[src/rtl/grng_feed_scheduler.sv]
// Purpose : gathers seven entropy words into a 56-bit probability pool, runs one
//           decision-tree sample per pool and delivers it to one of NREQ requesters
//           chosen round-robin.
// Latency : a request seen while the pool is full gives out_valid two edges later.
//           With continuous entropy and requests, one sample every 10 cycles.
// Backpressure: ent_ready is high only while filling. A held sample waits
//           indefinitely for its grantee's req, and nobody else is served meanwhile.
//
// Ports:
//   clk, rst_n          clock, asynchronous active-low reset
//   ent_data/valid/rdy  entropy word input (valid/ready handshake)
//   tree_pbits          probability-bit pool to the sampler
//   tree_result         combinational sampler output for tree_pbits
//   req[NREQ]           per-requester level request, also the requester's ready
//   out_valid[NREQ]     one-hot offer of out_data
//   out_data            registered sample
//   samples_issued      wrapping count of completed deliveries
module grng_feed_scheduler #(
    parameter int NREQ  = 2,
    parameter int CNT_W = 16
) (
    input  logic             clk,
    input  logic             rst_n,
    input  logic [7:0]       ent_data,
    input  logic             ent_valid,
    output logic             ent_ready,
    output logic [55:0]      tree_pbits,
    input  logic [7:0]       tree_result,
    input  logic [NREQ-1:0]  req,
    output logic [NREQ-1:0]  out_valid,
    output logic [7:0]       out_data,
    output logic [CNT_W-1:0] samples_issued
);

    localparam int PW = (NREQ > 1) ? $clog2(NREQ) : 1;

    if (NREQ < 2 || NREQ > 8) begin : g_nreq_range
        $error("grng_feed_scheduler: NREQ must be in 2..8");
    end

    typedef enum logic [1:0] {
        S_FILL  = 2'd0,
        S_READY = 2'd1,
        S_EVAL  = 2'd2,
        S_HOLD  = 2'd3
    } state_e;

    state_e           state_q, state_d;
    logic [2:0]       k_q, k_d;
    logic [55:0]      pool_q, pool_d;
    logic [PW-1:0]    ptr_q, ptr_d;
    logic [PW-1:0]    gnt_q, gnt_d;
    logic [7:0]       data_q, data_d;
    logic [CNT_W-1:0] cnt_q, cnt_d;
    logic [PW-1:0]    rr_pick;

    // (base + off) mod NREQ for off in 0..NREQ-1; NREQ need not be a power of two.
    function automatic logic [PW-1:0] wrap_idx(input logic [PW-1:0] base, input int off);
        int s;
        s = int'(base) + off;
        if (s >= NREQ) begin
            s = s - NREQ;
        end
        return PW'(s);
    endfunction

    // Round-robin pick: scanning offsets from high to low and overwriting means
    // the smallest offset from ptr with an active req wins.
    always_comb begin
        rr_pick = ptr_q;
        for (int i = NREQ - 1; i >= 0; i--) begin
            if (req[wrap_idx(ptr_q, i)]) begin
                rr_pick = wrap_idx(ptr_q, i);
            end
        end
    end

    // Pool byte fields seen by the sampler: pbits7=pool[0], pbits6=pool[1],
    // pbits5=pool[3:2], pbits4=pool[7:4], pbits3=pool[15:8], pbits2=pool[31:16],
    // pbits1=pool[47:32], pbits0=pool[55:48]. The whole pool is driven as-is.
    assign tree_pbits     = pool_q;
    assign out_data       = data_q;
    assign samples_issued = cnt_q;

    always_comb begin
        state_d   = state_q;
        k_d       = k_q;
        pool_d    = pool_q;
        ptr_d     = ptr_q;
        gnt_d     = gnt_q;
        data_d    = data_q;
        cnt_d     = cnt_q;
        ent_ready = 1'b0;
        out_valid = '0;

        case (state_q)
            S_FILL: begin
                ent_ready = 1'b1;
                if (ent_valid) begin
                    pool_d[{k_q, 3'b000} +: 8] = ent_data;
                    k_d = k_q + 3'd1;
                    if (k_q == 3'd6) begin
                        state_d = S_READY;
                    end
                end
            end
            S_READY: begin
                // Arbitration happens only here; req is ignored for it elsewhere.
                if (|req) begin
                    gnt_d   = rr_pick;
                    state_d = S_EVAL;
                end
            end
            S_EVAL: begin
                data_d  = tree_result;
                state_d = S_HOLD;
            end
            S_HOLD: begin
                out_valid[gnt_q] = 1'b1;
                if (req[gnt_q]) begin
                    ptr_d   = wrap_idx(gnt_q, 1);
                    cnt_d   = cnt_q + CNT_W'(1);
                    k_d     = 3'd0;
                    state_d = S_FILL;
                end
            end
            default: begin
                state_d = S_FILL;
            end
        endcase
    end

    always_ff @(posedge clk or negedge rst_n) begin
        if (!rst_n) begin
            state_q <= S_FILL;
            k_q     <= 3'd0;
            pool_q  <= '0;
            ptr_q   <= '0;
            gnt_q   <= '0;
            data_q  <= '0;
            cnt_q   <= '0;
        end else begin
            state_q <= state_d;
            k_q     <= k_d;
            pool_q  <= pool_d;
            ptr_q   <= ptr_d;
            gnt_q   <= gnt_d;
            data_q  <= data_d;
            cnt_q   <= cnt_d;
        end
    end

endmodule

[config.mk]
export PLATFORM = asap7
export DESIGN_NAME = grng_feed_scheduler
export DESIGN_NICKNAME = d
export VERILOG_FILES = /design/src/rtl/grng_feed_scheduler.sv
export SDC_FILE = /design/constraint.sdc
export NUM_CORES = 1
export LEC_CHECK = 0
export ABC_AREA = 1
export BUFFER_PORTS_ARGS = -buffer_cell BUFx2_ASAP7_75t_R
export CAP_MARGIN = 20
export CORE_MARGIN = 1.5
export CORE_UTILIZATION = 55
export CORNER = TC
export CTS_CLUSTER_DIAMETER = 15
export CTS_CLUSTER_SIZE = 8
export DETAILED_ROUTE_END_ITERATION = 16
export GPL_ROUTABILITY_DRIVEN = 0
export PLACE_DENSITY = 0.81
export SYNTH_ARGS = -nofsm -noshare
export SYNTH_HDL_FRONTEND = slang
export SYNTH_SLANG_ARGS = --single-unit
[constraint.sdc]
# times in ps, capacitances in fF
create_clock -name clk -period 508 [get_ports clk]
set_input_delay 0 -clock clk [delete_from_list [all_inputs] [get_ports clk]]
set_output_delay 0 -clock clk [all_outputs]
set_load 5 [all_outputs]
# --- After elaboration in Yosys (flattened, before gate mapping) ---
# Index checks and enable logic that the tools add are counted.
totals:
  reg_bits: 87
  word_cells: 65
  inputBits: 21
  out_inout_bits: 83
classes:
  reduce_logical: 9
  magnitude_cmp: 7
  eq_ne: 8
  n_mux: 24
  shift: 2
  add_sub_neg: 8
ops:
  columns: ["operator", "n"]
  rows:
  - ["56-bit bitwise mux", 1]
  - ["8-bit by 8-bit variable shift with 56-bit output (first input constant)", 1]
  - ["8-bit by 8-bit indexed part select with 56-bit output", 1]
  - ["16-bit by 1-bit adder with 16-bit output (second input constant)", 1]
  - ["1-bit two-way mux", 13]
  - ["2-bit two-way mux", 5]
  - ["2-bit inequality test (second input constant)", 4]
  - ["6-bit negator with 8-bit output", 1]
  - ["2-bit one-hot mux with 4 select lines", 1]
  - ["1-bit by 2-bit less-than comparator with 1-bit output (second input constant)", 3]
  - ["3-bit two-way mux", 2]
  - ["3-bit one-hot mux with 2 select lines", 1]
  - ["2-bit AND reduction", 3]
  - ["1-bit by 1-bit adder with 2-bit output (second input constant)", 2]
  - ["2-bit equality test (second input constant)", 2]
  - ["2-bit greater-or-equal comparator (second input constant)", 2]
  - ["4-bit AND reduction", 1]
  - ["3-bit by 1-bit adder with 3-bit output (second input constant)", 1]
  - ["3-bit equality test (second input constant)", 1]
  - ["3-bit AND reduction", 1]
  - ["1-bit subtractor (second input constant)", 3]
  - ["2-bit by 1-bit equality test with 1-bit output (second input constant)", 1]
  - ["1-bit by 2-bit greater-or-equal comparator with 1-bit output (second input constant)", 1]
  - ["2-bit logical NOT", 1]
  - ["other kinds (5)", 5]

# --- Depth between registers and ports, before layout ---
# Gate-level depths: netlist (run 1).
logic_depth:
  ltp_word: 7
  ltp_mapped: 7
  mapped_depth_nobuf: 6

# --- Worst setup path after synthesis (run 1) ---
# Ideal clock, no wire load.
synth_timing:
  kind: "reg-to-reg"
  from: "reg gnt_q"
  to: "reg cnt_q[14] (netlist: samples_issued[14])"
  path_stages_with_launch: 6
  t_arrival_ps: 226.7
  required_ps: 482.1
  n_path_buf: 0
  setup_time_ps: 25.9
  path_slack_ps: 255.4
  synth_period_minus_slack_ps: 252.6
  path_cell_list: "DFFASRHQNx1 > AND2x4 > OAI21x1 > NOR2x2 > NAND2x2 > XOR2x1"
synth_between:
  elab_chain_cells: 3
synth_lines:
  columns: ["element", "line_no", "source"]
  rows:
  - ["start, declared", "52", "logic [PW-1:0] gnt_q, gnt_d;"]
  - ["start signal, assigned", "147", "gnt_q <= gnt_d;"]
  - ["1-bit two-way mux (implied by the code) (2 in series)", "120", "if (req[gnt_q]) begin"]
  - ["2-bit AND reduction (no source line)", null, null]
  - ["end signal, assigned", "149", "cnt_q <= cnt_d;"]
  - ["end, declared", "54", "logic [CNT_W-1:0] cnt_q, cnt_d;"]
# Every way passes these cells. The select of a mux whose other input is x is not followed.
# A chain may end at the register's enable or synchronous reset.

# --- Worst setup path in the final report (run 1) ---
layout_timing:
  from: "reg state_q[0]"
  to: "reg pool_q[47] (netlist: tree_pbits[47])"
layout_between:
  elab_chain_cells: 2
layout_lines:
  columns: ["element", "line_no", "source"]
  rows:
  - ["start, declared", "48", "state_e state_q, state_d;"]
  - ["start signal, assigned", "143", "state_q <= state_d;"]
  - ["2-bit logical NOT", "96", "case (state_q)"]
  - ["2-bit AND reduction (no source line)", null, null]
  - ["end signal, assigned", "145", "pool_q <= pool_d;"]
  - ["end, declared", "50", "logic [55:0] pool_q, pool_d;"]
# Every way passes these cells.

==> results_dict.tcl, run 1 <==
set metrics [dict create \
    io_pins 104 \
    r2r_end "tree_pbits[47]" \
    port_buffers 103 \
    power_uw 902.9 \
    ys_ff_latch 87 \
    synthesis.instances 434 \
    avgSynthCellArea_um2 0.1416 \
    fin_util_pct 74.78 \
    synth_top_area_share_pct 53.67 \
    wl_m3_um 643 \
    grt_pass1_vias 4322 \
    setup_tns_ps 0 \
    first_iter_violations 98 \
    vias_per_cell 5.865 \
    ys_seq_area_share_pct 53.67 \
    clock-sinks 87 \
    finalCriticalPeriod_ps 350.8 \
    grt_usage_pct 8.777 \
    hold_viol 0 \
    cts-buffers-inserted 9 \
    fmax_ghz 2.850 \
    worstPathArrival_ps 401 \
    endpoint "tree_pbits[47]" \
    netlist_area_um2 61.46 \
    holdWs_ps 7.977 \
    die_h_um 13.57 \
    cp-startpoint "state_q[0]" \
    die_x_um 13.57 \
    dr_wl_m4_um 149 \
    synthTopCellsByCount "INVx1, DFFASRHQNx1, NOR2x1" \
    tightest_slew_ps 187.0 \
    initial_core_util_pct 56.88 \
    ff2ff_path_depth 5 \
    core.rowCount 38 \
    r2r-start "state_q[0]" \
    critPathLaunchType "register" \
    routedWlPerCell_um 1.635 \
    fin_skew_ps 6.067 \
    die_area_um2 184.1 \
    dp_hpwl_um 916.4 \
    hold_class "in2reg" \
    routed_wl_um 1274 \
    clk_pin_slew_ps 40 \
    cts-htree-levels 3 \
    yosys.area.top_type "DFFASRHQNx1" \
    rsz0062_at_grt "false" \
    areaGrowthSynthToFinish_pct 31.46 \
    synthTopCellsByArea "DFFASRHQNx1, NOR2x1, AO21x1, INVx1, NAND2x1" \
    synth_most_common_cell "INVx1" \
    required_ps 559 \
    core_area_um2 108.0 \
    drv_cap 0 \
    placed_area_um2 74.07 \
    ir_worst_vdd_mv 5.280 \
    synth-main-ff-cell "DFFASRHQNx1" \
    cts_tree "done" \
    grt_max_degree 48 \
    outcome "completed" \
    final_nets 719 \
    clk_path_buf_depth 2 \
    max_slew_margin_pct 41.57 \
    clock_latency_ps 67 \
    m2_length_um 431 \
    leakagePower_nw 56.06 \
    slew_viol_final 0 \
    cp-end-kind "register" \
    async_flop_share_pct 100.0 \
    drtAntennaViolNets 0 \
    drive_gt1_share_pct 33.00 \
    yosysUniqueCellTypes 28 \
    grt_pass1_wl_um 2068 \
    fin_crit_sh_pct 69.06 \
    drc 0 \
    route.vias.total 4569 \
    grt_overflow 0 \
    diodes 0 \
    dr.pass1.iters 3 \
    setup-violations-final 0 \
    r2r_slack_ps 157 \
    cp_max_fo 16 \
    final_area_um2 80.79 \
    critPathKind "reg2reg" \
    cts_root_buf "BUFx2" \
    power_density_mw_per_mm2 11180 \
    yosys_warnings 1 \
]
## where the power goes
group          internal (mW)  total, mW  leakage, nW  switching [mW]
Sequential             0.289      0.334         14.7          0.0442
Clock                 0.0385      0.105         1.50          0.0660
Combinational          0.179      0.465         39.9           0.285
Total                  0.507      0.903         56.1           0.395
## state kept, by name, summed over array words and instances, names as in the netlist
register        cells
samples_issued     16
k_q                 3
ptr_q               1
state_q             2
out_data            8
tree_pbits         56
gnt_q               1
## per-layer routing
| metal | vias to the layer above | GRT usage, % | part of all wire (%) |
|---|---|---|---|
| M6 | 0 | 0 | 0 |
| M1 | 1740 | - | - |
| M7 | - | 0 | 0 |
| M4 | 61 | 3.090 | 12 |
| M2 | 2437 | 18.74 | 34 |
| M3 | 329 | 18.37 | 50 |
| M5 | 2 | 2.749 | 3.9 |
## cells by family after synthesis
| logic type | synth area share, % |
|---|---|
| compound gates | 12.41 |
| xor+xnor | 2.918 |
| buf+inv | 8.849 |
| flops | 53.67 |
| other cells | 0.07117 |
| simple gates | 22.09 |
## worst min path at each step
| stage | depth (start not counted) | from | to |
|---|---|---|---|
| CTS | 4 | rst_n | tree_pbits[40] |
| floorplan | 0 | rst_n | gnt_q |
| detailed placement | 2 | req[1] | ptr_q |
| finish | 6 | tree_result[1] | out_data[1] |
| global placement | 2 | req[1] | ptr_q |
| global route | 6 | tree_result[1] | out_data[1] |
## critical path, cell delays in order (launching register included)
cell,delay (ps)
DFFASRHQNx1,106
AND3x1,106
INVx4,22
NOR2x2,42
AO21x2,35
BUFx2,18
## cells in the final DEF, fill, tap and decap left out
cell type	instances
XOR2x2	9
INVx2	1
BUFx8	2
NAND2x2	7
OA21x2	3
NAND2x1	19
AND2x2	11
NOR2x1	78
XOR2x1	2
AOI22x1	1
TIEHIx1	87
NOR2x2	2
NAND3x2	1
INVx4	3
AND3x1	16
INVx1	99
AO21x2	2
BUFx2	188
DFFASRHQNx1	87
NAND3x1	5
AO21x1	66
OA211x2	1
AOI21x1	5
OR3x1	2
AND2x4	1
OAI22x1	1
OAI21x1	3
BUFx3	1
## timing repair
action | in CTS | in global routing
hold buffers | 72 | 1
setup buffers | 0 | 0
setup endpoints to repair | 0 | 0
gates resized for setup | 0 | 0
hold endpoints to repair | 104 | 5
## final cells by class
type	count	area, um2
Sequential cell	87	32.98
Fill cell	541	27.25
Timing Repair Buffer	177	12.92
Tie cell	87	3.805
Clock inverter	2	0.1750
Multi-Input combinational cell	235	22.99
Inverter	101	4.476
Clock buffer	14	1.225
Tap cell	76	2.216
## through the flow
| step | setup slack [ps] | std cells |
|---|---|---|
| 4_1_cts | 164.6 | 778 |
| 3_3_place_gp | 189.5 | 690 |
| 5_1_grt | 149.2 | 779 |
| 6_report | 157.2 | 779 |
| 3_5_place_dp | 182.8 | 690 |
| 2_1_floorplan | 255.4 | 520 |
No activity file was read; power rests on OpenSTA's default activity.
==> run 2: changes to the inputs <==
--- a/config.mk
+++ b/config.mk
@@ -5,17 +5,17 @@
 export SDC_FILE = /design/constraint.sdc
 export NUM_CORES = 1
 export LEC_CHECK = 0
-export ABC_AREA = 1
+export ABC_AREA = 0
 export BUFFER_PORTS_ARGS = -buffer_cell BUFx2_ASAP7_75t_R
 export CAP_MARGIN = 20
 export CORE_MARGIN = 1.5
-export CORE_UTILIZATION = 55
+export CORE_UTILIZATION = 50
 export CORNER = TC
 export CTS_CLUSTER_DIAMETER = 15
 export CTS_CLUSTER_SIZE = 8
 export DETAILED_ROUTE_END_ITERATION = 16
 export GPL_ROUTABILITY_DRIVEN = 0
-export PLACE_DENSITY = 0.81
+export PLACE_DENSITY = 0.78
 export SYNTH_ARGS = -nofsm -noshare
 export SYNTH_HDL_FRONTEND = slang
 export SYNTH_SLANG_ARGS = --single-unit
==> constraint.sdc (replaced) <==
# times in ps, capacitances in fF
create_clock -name clk -period 310 [get_ports clk]
set_input_delay 0 -clock clk [delete_from_list [all_inputs] [get_ports clk]]
set_output_delay 0 -clock clk [all_outputs]
set_load 5 [all_outputs]
==> run 2 against run 1 <==
Against the previous run: combinational power rose by 39%; hold slack got worse by 6.6 ps; synthesized area decreased by 5.1%; global-route usage decreased by 0.80 points; critical path depth decreased by 1.
==> results_dict.tcl, run 2 <==
set metrics [dict create \
    outcome "completed" \
    leakagePower_nw 55.77 \
    dr.pass1.iters 3 \
    synth_comb_area_leader "simple AND/OR/NAND/NOR gates" \
    diodes 0 \
    core_area_um2 113.2 \
    io_pins 104 \
    grt_pass1_vias 4019 \
    synthTopCellsByCount "INVx1, DFFASRHQNx1, AO21x1" \
    path_depth 4 \
    cp-end-kind "register" \
    core.rowCount 39 \
    setup-violations-final 0 \
    synthXorXnorAreaFrac_pct 3.677 \
    clk_pin_slew_ps 24 \
    drtAntennaViolNets 0 \
    die_x_um 13.80 \
    crit_chain "OR4x1, OR4x2, OR5x1, XNOR2x1" \
    die_h_um 13.80 \
    first_iter_violations 109 \
    grt_max_degree 44 \
    power_mw 1.382 \
    yosys_warnings 1 \
    initial_core_util_pct 51.51 \
    final_nets 664 \
    yosysUniqueCellTypes 26 \
    r2r_slack_ps 39 \
    crit_buf_inv 0 \
    fin_crit_sh_pct 87.43 \
    synth_most_common_cell "INVx1" \
    fin_skew_ps 3.433 \
    routed_wl_um 1241 \
    dp_hpwl_um 885.1 \
    cts_tree "done" \
    ff2ff_path_depth 4 \
    max_slew_margin_pct 71.29 \
    r2r-start "state_q[0]" \
    synth_compound_area_share_pct 13.03 \
    internal_power_uw 823.7 \
    finalCriticalPeriod_ps 271.0 \
    clock-sinks 87 \
    swShare_pct 40.41 \
    ctsResizeCount 0 \
    die_area_um2 190.4 \
    drive_gt1_share_pct 34.37 \
    required_ps 355 \
    final_common_cell "BUFx2" \
    critPathKind "reg2reg" \
    grt_usage_pct 7.980 \
    cts-buffers-inserted 9 \
    cts-htree-levels 3 \
    layout_common_cells "BUFx2, INVx1, DFFASRHQNx1, TIEHIx1, AO21x1" \
    clk_path_buf_depth 2 \
    p_comb_share_pct 46.7 \
    netlist_area_um2 58.29 \
    async_flop_share_pct 100.0 \
    cts_setup_buffers 0 \
    critical-path-top-delay-family "simple AND/OR/NAND/NOR gates" \
    grt_overflow 0 \
    synthTopCellsByArea "DFFASRHQNx1, AO21x1, NOR2x1, INVx1, OA21x2" \
    cp_max_fo 6 \
    critPathLaunchType "register" \
    worstPathArrival_ps 316 \
    ys_ff_latch 87 \
    r2r_end "samples_issued[11]" \
    yosys.area_share.simple_pct 16.78 \
    synth_top_area_share_pct 56.58 \
    avgSynthCellArea_um2 0.1468 \
    clock_latency_ps 62 \
    setup_tns_ps 0 \
    tightest_slew_ps 91.87 \
    ir_worst_vdd_mv 9.327 \
    synthesis.instances 397 \
    synthAdderAreaFrac_pct 0 \
    areaGrowthSynthToFinish_pct 31.27 \
    critical-path-max-stage-delay_ps 72 \
    slew_viol_final 0 \
    drc 0 \
    power_frac_seq_pct 39.2 \
    clockPowerShare_pct 14.1 \
    grt_pass1_wl_um 2020 \
    ys_seq_area_share_pct 56.58 \
    drv_cap 0 \
    yosys.area.top_type "DFFASRHQNx1" \
    crit_slowest_cell "DFFASRHQNx1" \
    rsz0062_at_grt "false" \
    largest_reg_flops 56 \
    hold_viol 0 \
    fmax_ghz 3.689 \
    power_switching_uw 558.6 \
    port_buffers 103 \
    vias_per_cell 5.885 \
    cts_root_buf "BUFx4" \
    hold_class "in2async" \
    route.vias.total 4261 \
    synth-main-ff-cell "DFFASRHQNx1" \
    routedWlPerCell_um 1.714 \
    power_density_mw_per_mm2 18070 \
]
## run 2: changes by cell type after synthesis, moves of 5 or more
cell	change
NOR2x1	-27
INVx1	-11
BUFx3	+5
NAND2x2	-7
AND3x1	-8
OR4x1	+6
OR3x1	+6
AO21x1	-14
XNOR2x2	+9
OA21x2	+16
XOR2x2	-9
NAND3x1	-5
## run 2: how the worst max path moves through the flow
stage	start	end	slack [ps]
after floorplan	state_q[0]	samples_issued[11]	33
after global routing	state_q[0]	tree_pbits[41]	33
final	state_q[0]	samples_issued[11]	39
after detailed placement	state_q[0]	samples_issued[11]	37
after CTS	state_q[0]	samples_issued[11]	40
after global placement	state_q[0]	samples_issued[11]	44
## run 2: per-stage QoR
| step | setup slack (ps) | std cells | area (um2) | hold slack (ps) | util (%) |
|---|---|---|---|---|---|
| finish | 38.95 | 724 | 76.52 | 1.355 | 67.62 |
| global route | 32.80 | 724 | 76.52 | 1.111 | 67.62 |
| CTS | 39.77 | 724 | 76.52 | 1.405 | 67.62 |
| detailed placement | 36.88 | 658 | 71.11 | 11.65 | 62.84 |
| global placement | 43.75 | 658 | 71.11 | 10.75 | 62.84 |
| floorplan | 33.27 | 483 | 62.05 | -21.16 | - |
## run 2: power groups by stage
stage | Combinational (mW) | Clock [mW] | Sequential [mW]
global placement | 0.607 | 0 | 0.548
finish | 0.645 | 0.195 | 0.542
global route | 0.676 | 0.207 | 0.549
floorplan | 0.466 | 0 | 0.540
detailed placement | 0.613 | 0 | 0.551
CTS | 0.648 | 0.197 | 0.542
## run 2: cell type report
class	instances	area, um2
Clock buffer	14	1.618
Fill cell	578	36.64
Inverter	89	3.907
Multi-Input combinational cell	202	19.52
Sequential cell	87	32.98
Tap cell	78	2.274
Tie cell	87	3.805
Timing Repair Buffer	167	12.41
## run 2: kinds of logic (layout without fill, tap and decap cells)
| kind of cell | after synthesis | after routing |
|---|---|---|
| compound gates | 80 | 80 |
| xor+xnor | 13 | 13 |
| buf+inv | 107 | 270 |
| flops | 87 | 87 |
| other cells | 1 | 87 |
| simple gates | 109 | 109 |
## run 2: worst register-to-register path, stage delays in order (launching register included)
cell and delay [ps]:
DFFASRHQNx1 72, OR4x1 51, OR4x2 60, OR5x1 56
XNOR2x1 15
## run 2: routing by layer
metal  up-vias  routed length, um  share of wire, %  track usage (%)
M7           -                  0                 0                0
M6           0                  0                 0                0
M5           0                 33               2.7            2.043
M4          45                160                13            3.016
M3         308                603                49            15.82
M2        2298                444                36            18.29
M1        1610                  -                 -                -
## run 2: timing repair
action / CTS / global route
hold buffers: 52 / 0
hold endpoints to repair: 127 / 0
endpoints found under the setup margin: 0 / 0
==> run 3: changes to the inputs <==
--- a/config.mk
+++ b/config.mk
@@ -15,7 +15,7 @@
 export CTS_CLUSTER_SIZE = 8
 export DETAILED_ROUTE_END_ITERATION = 16
 export GPL_ROUTABILITY_DRIVEN = 0
-export PLACE_DENSITY = 0.78
+export PLACE_DENSITY = 0.79
 export SYNTH_ARGS = -nofsm -noshare
 export SYNTH_HDL_FRONTEND = slang
 export SYNTH_SLANG_ARGS = --single-unit
==> run 3 against run 2 <==
Against the previous run: sequential power hardly changed; power up 0.47%; fmax up 0.87%; critical path type unchanged; non-clock buffer count increased by 2; wire length down 0.32%; combinational power up 0.9%; register-to-register slack improved by 2 ps; cell area up 0.21%; final cell count rose by 0.55%; critical path depth stayed put; largest cell class unchanged; critical endpoint is now samples_issued[13].
==> results_dict.tcl, run 3 (synthesis results as in run 2) <==
set metrics [dict create \
    outcome "completed" \
    drtAntennaViolNets 0 \
    ir_worst_vdd_mv 9.548 \
    fin_skew_ps 4.353 \
    hold_viol 0 \
    crit_slowest_cell "DFFASRHQNx1" \
    rsz0062_at_grt "false" \
    drv_cap 0 \
    ctsResizeCount 0 \
    power_density_mw_per_mm2 18110 \
    grt_pass1_vias 3941 \
    clk_pin_slew_ps 25 \
    drc 0 \
    io_pins 104 \
    final-seq-area_um2 32.98 \
    path_common_cell "OR4x1" \
    clock_latency_ps 64 \
    cp-end-kind "register" \
    final_common_cell "BUFx2" \
    critical-path-top-delay-family "simple AND/OR/NAND/NOR gates" \
    areaGrowthSynthToFinish_pct 31.54 \
    grt_pass1_wl_um 2025 \
    cts_root_buf "BUFx4" \
    pre_cts_slack_ps 41.06 \
    tightest_slew_ps 211.5 \
    clk_path_buf_depth 2 \
    port_buffers 103 \
    critical-path-max-stage-delay_ps 71 \
    fillers 599 \
    drive_gt1_share_pct 34.77 \
    r2r-start "samples_issued[1]" \
    holdWs_ps 2.423 \
    max_slew_margin_pct 33.91 \
    crit_buf_inv 0 \
    die_h_um 13.80 \
    route.vias.total 4238 \
    cp_max_fo 8 \
    grt_usage_pct 8.041 \
    critPathLaunchType "register" \
    first_iter_violations 81 \
    layout_common_cells "BUFx2, INVx1, DFFASRHQNx1, TIEHIx1, AO21x1" \
    slew_viol_final 0 \
    worstPathArrival_ps 315 \
    required_ps 357 \
    fin_ws_ps 41.29 \
    cts-buffers-inserted 9 \
    grt_max_degree 49 \
    fmax_ghz 3.722 \
    fin_util_pct 67.76 \
    setup-violations-final 0 \
    grt_overflow 0 \
    die_area_um2 190.4 \
    largest_reg_flops 56 \
    dp_hpwl_um 870.1 \
    core.rowCount 39 \
    ff2ff_path_depth 4 \
    setup_tns_ps 0 \
    clock-sinks 87 \
    vias_per_cell 5.821 \
    power_mw 1.389 \
    finalCriticalPeriod_ps 268.7 \
    final_nets 666 \
    core_area_um2 113.2 \
    dr.pass1.iters 4 \
    critPathKind "reg2reg" \
    multi_input_comb_area_um2 19.52 \
    fin_crit_sh_pct 86.68 \
    r2r_end "samples_issued[13]" \
    hold_class "in2async" \
    routedWlPerCell_um 1.699 \
    leakagePower_nw 55.86 \
    r2r_slack_ps 41 \
    crit_chain "OR4x1, OR3x1, OR4x1, XNOR2x2" \
    cts_tree "done" \
    die_x_um 13.80 \
    diodes 0 \
    routed_wl_um 1237 \
    initial_core_util_pct 51.51 \
    cts-htree-levels 3 \
]
-- run 3: report_power, final --
part	leakage (nW)	total, mW	switching (mW)	internal (mW)
clock network	2.00	0.196	0.107	0.0887
registers	16.2	0.542	0.0855	0.456
logic	37.6	0.651	0.374	0.278
-- run 3: layout make-up --
type,instances,area share [%]
Multi-Input combinational cell,202,25.46
Timing Repair Buffer,169,16.31
Inverter,89,5.096
Clock inverter,2,0.2092
Tie cell,87,4.963
Clock buffer,14,1.978
Sequential cell,87,43.01
Tap cell,78,2.966
-- run 3: routing by layer --
metal  wire [um]  GRT usage (%)  up-vias
M6             0              0        0
M2           453          19.17     2279
M3           590          15.32      296
M4           160          3.139       49
M7             0              0        -
M1             -              -     1614
M5            32          1.980        0
-- run 3: worst max-delay path by stage --
| stage | from | to | cells past startpoint |
|---|---|---|---|
| after floorplan | state_q[0] | samples_issued[11] | 4 |
| after global placement | samples_issued[1] | samples_issued[11] | 4 |
| after detailed placement | samples_issued[1] | samples_issued[11] | 4 |
| after CTS | state_q[1] | tree_pbits[40] | 6 |
| after global routing | state_q[1] | tree_pbits[41] | 6 |
| final | samples_issued[1] | samples_issued[13] | 4 |
-- run 3: worst register-to-register path, delay by kind of cell, from the launching register on --
family / cells / stage delay [ps]
flip-flops: 1 / 71
AND/OR/NAND/NOR: 3 / 151
XOR/XNOR: 1 / 30
-- run 3: repair_timing --
action | 4_1_cts | 5_1_grt
hold buffers | 54 | 0
hold endpoints to repair | 118 | 0
setup endpoints to repair | 0 | 0
setup buffers | 0 | 0
-- run 3: stage by stage --
step,cells,instance area [um2]
after floorplan,483,62.05
after global placement,658,71.06
after detailed placement,658,71.06
after CTS,728,76.68
after global routing,728,76.68
final,728,76.68
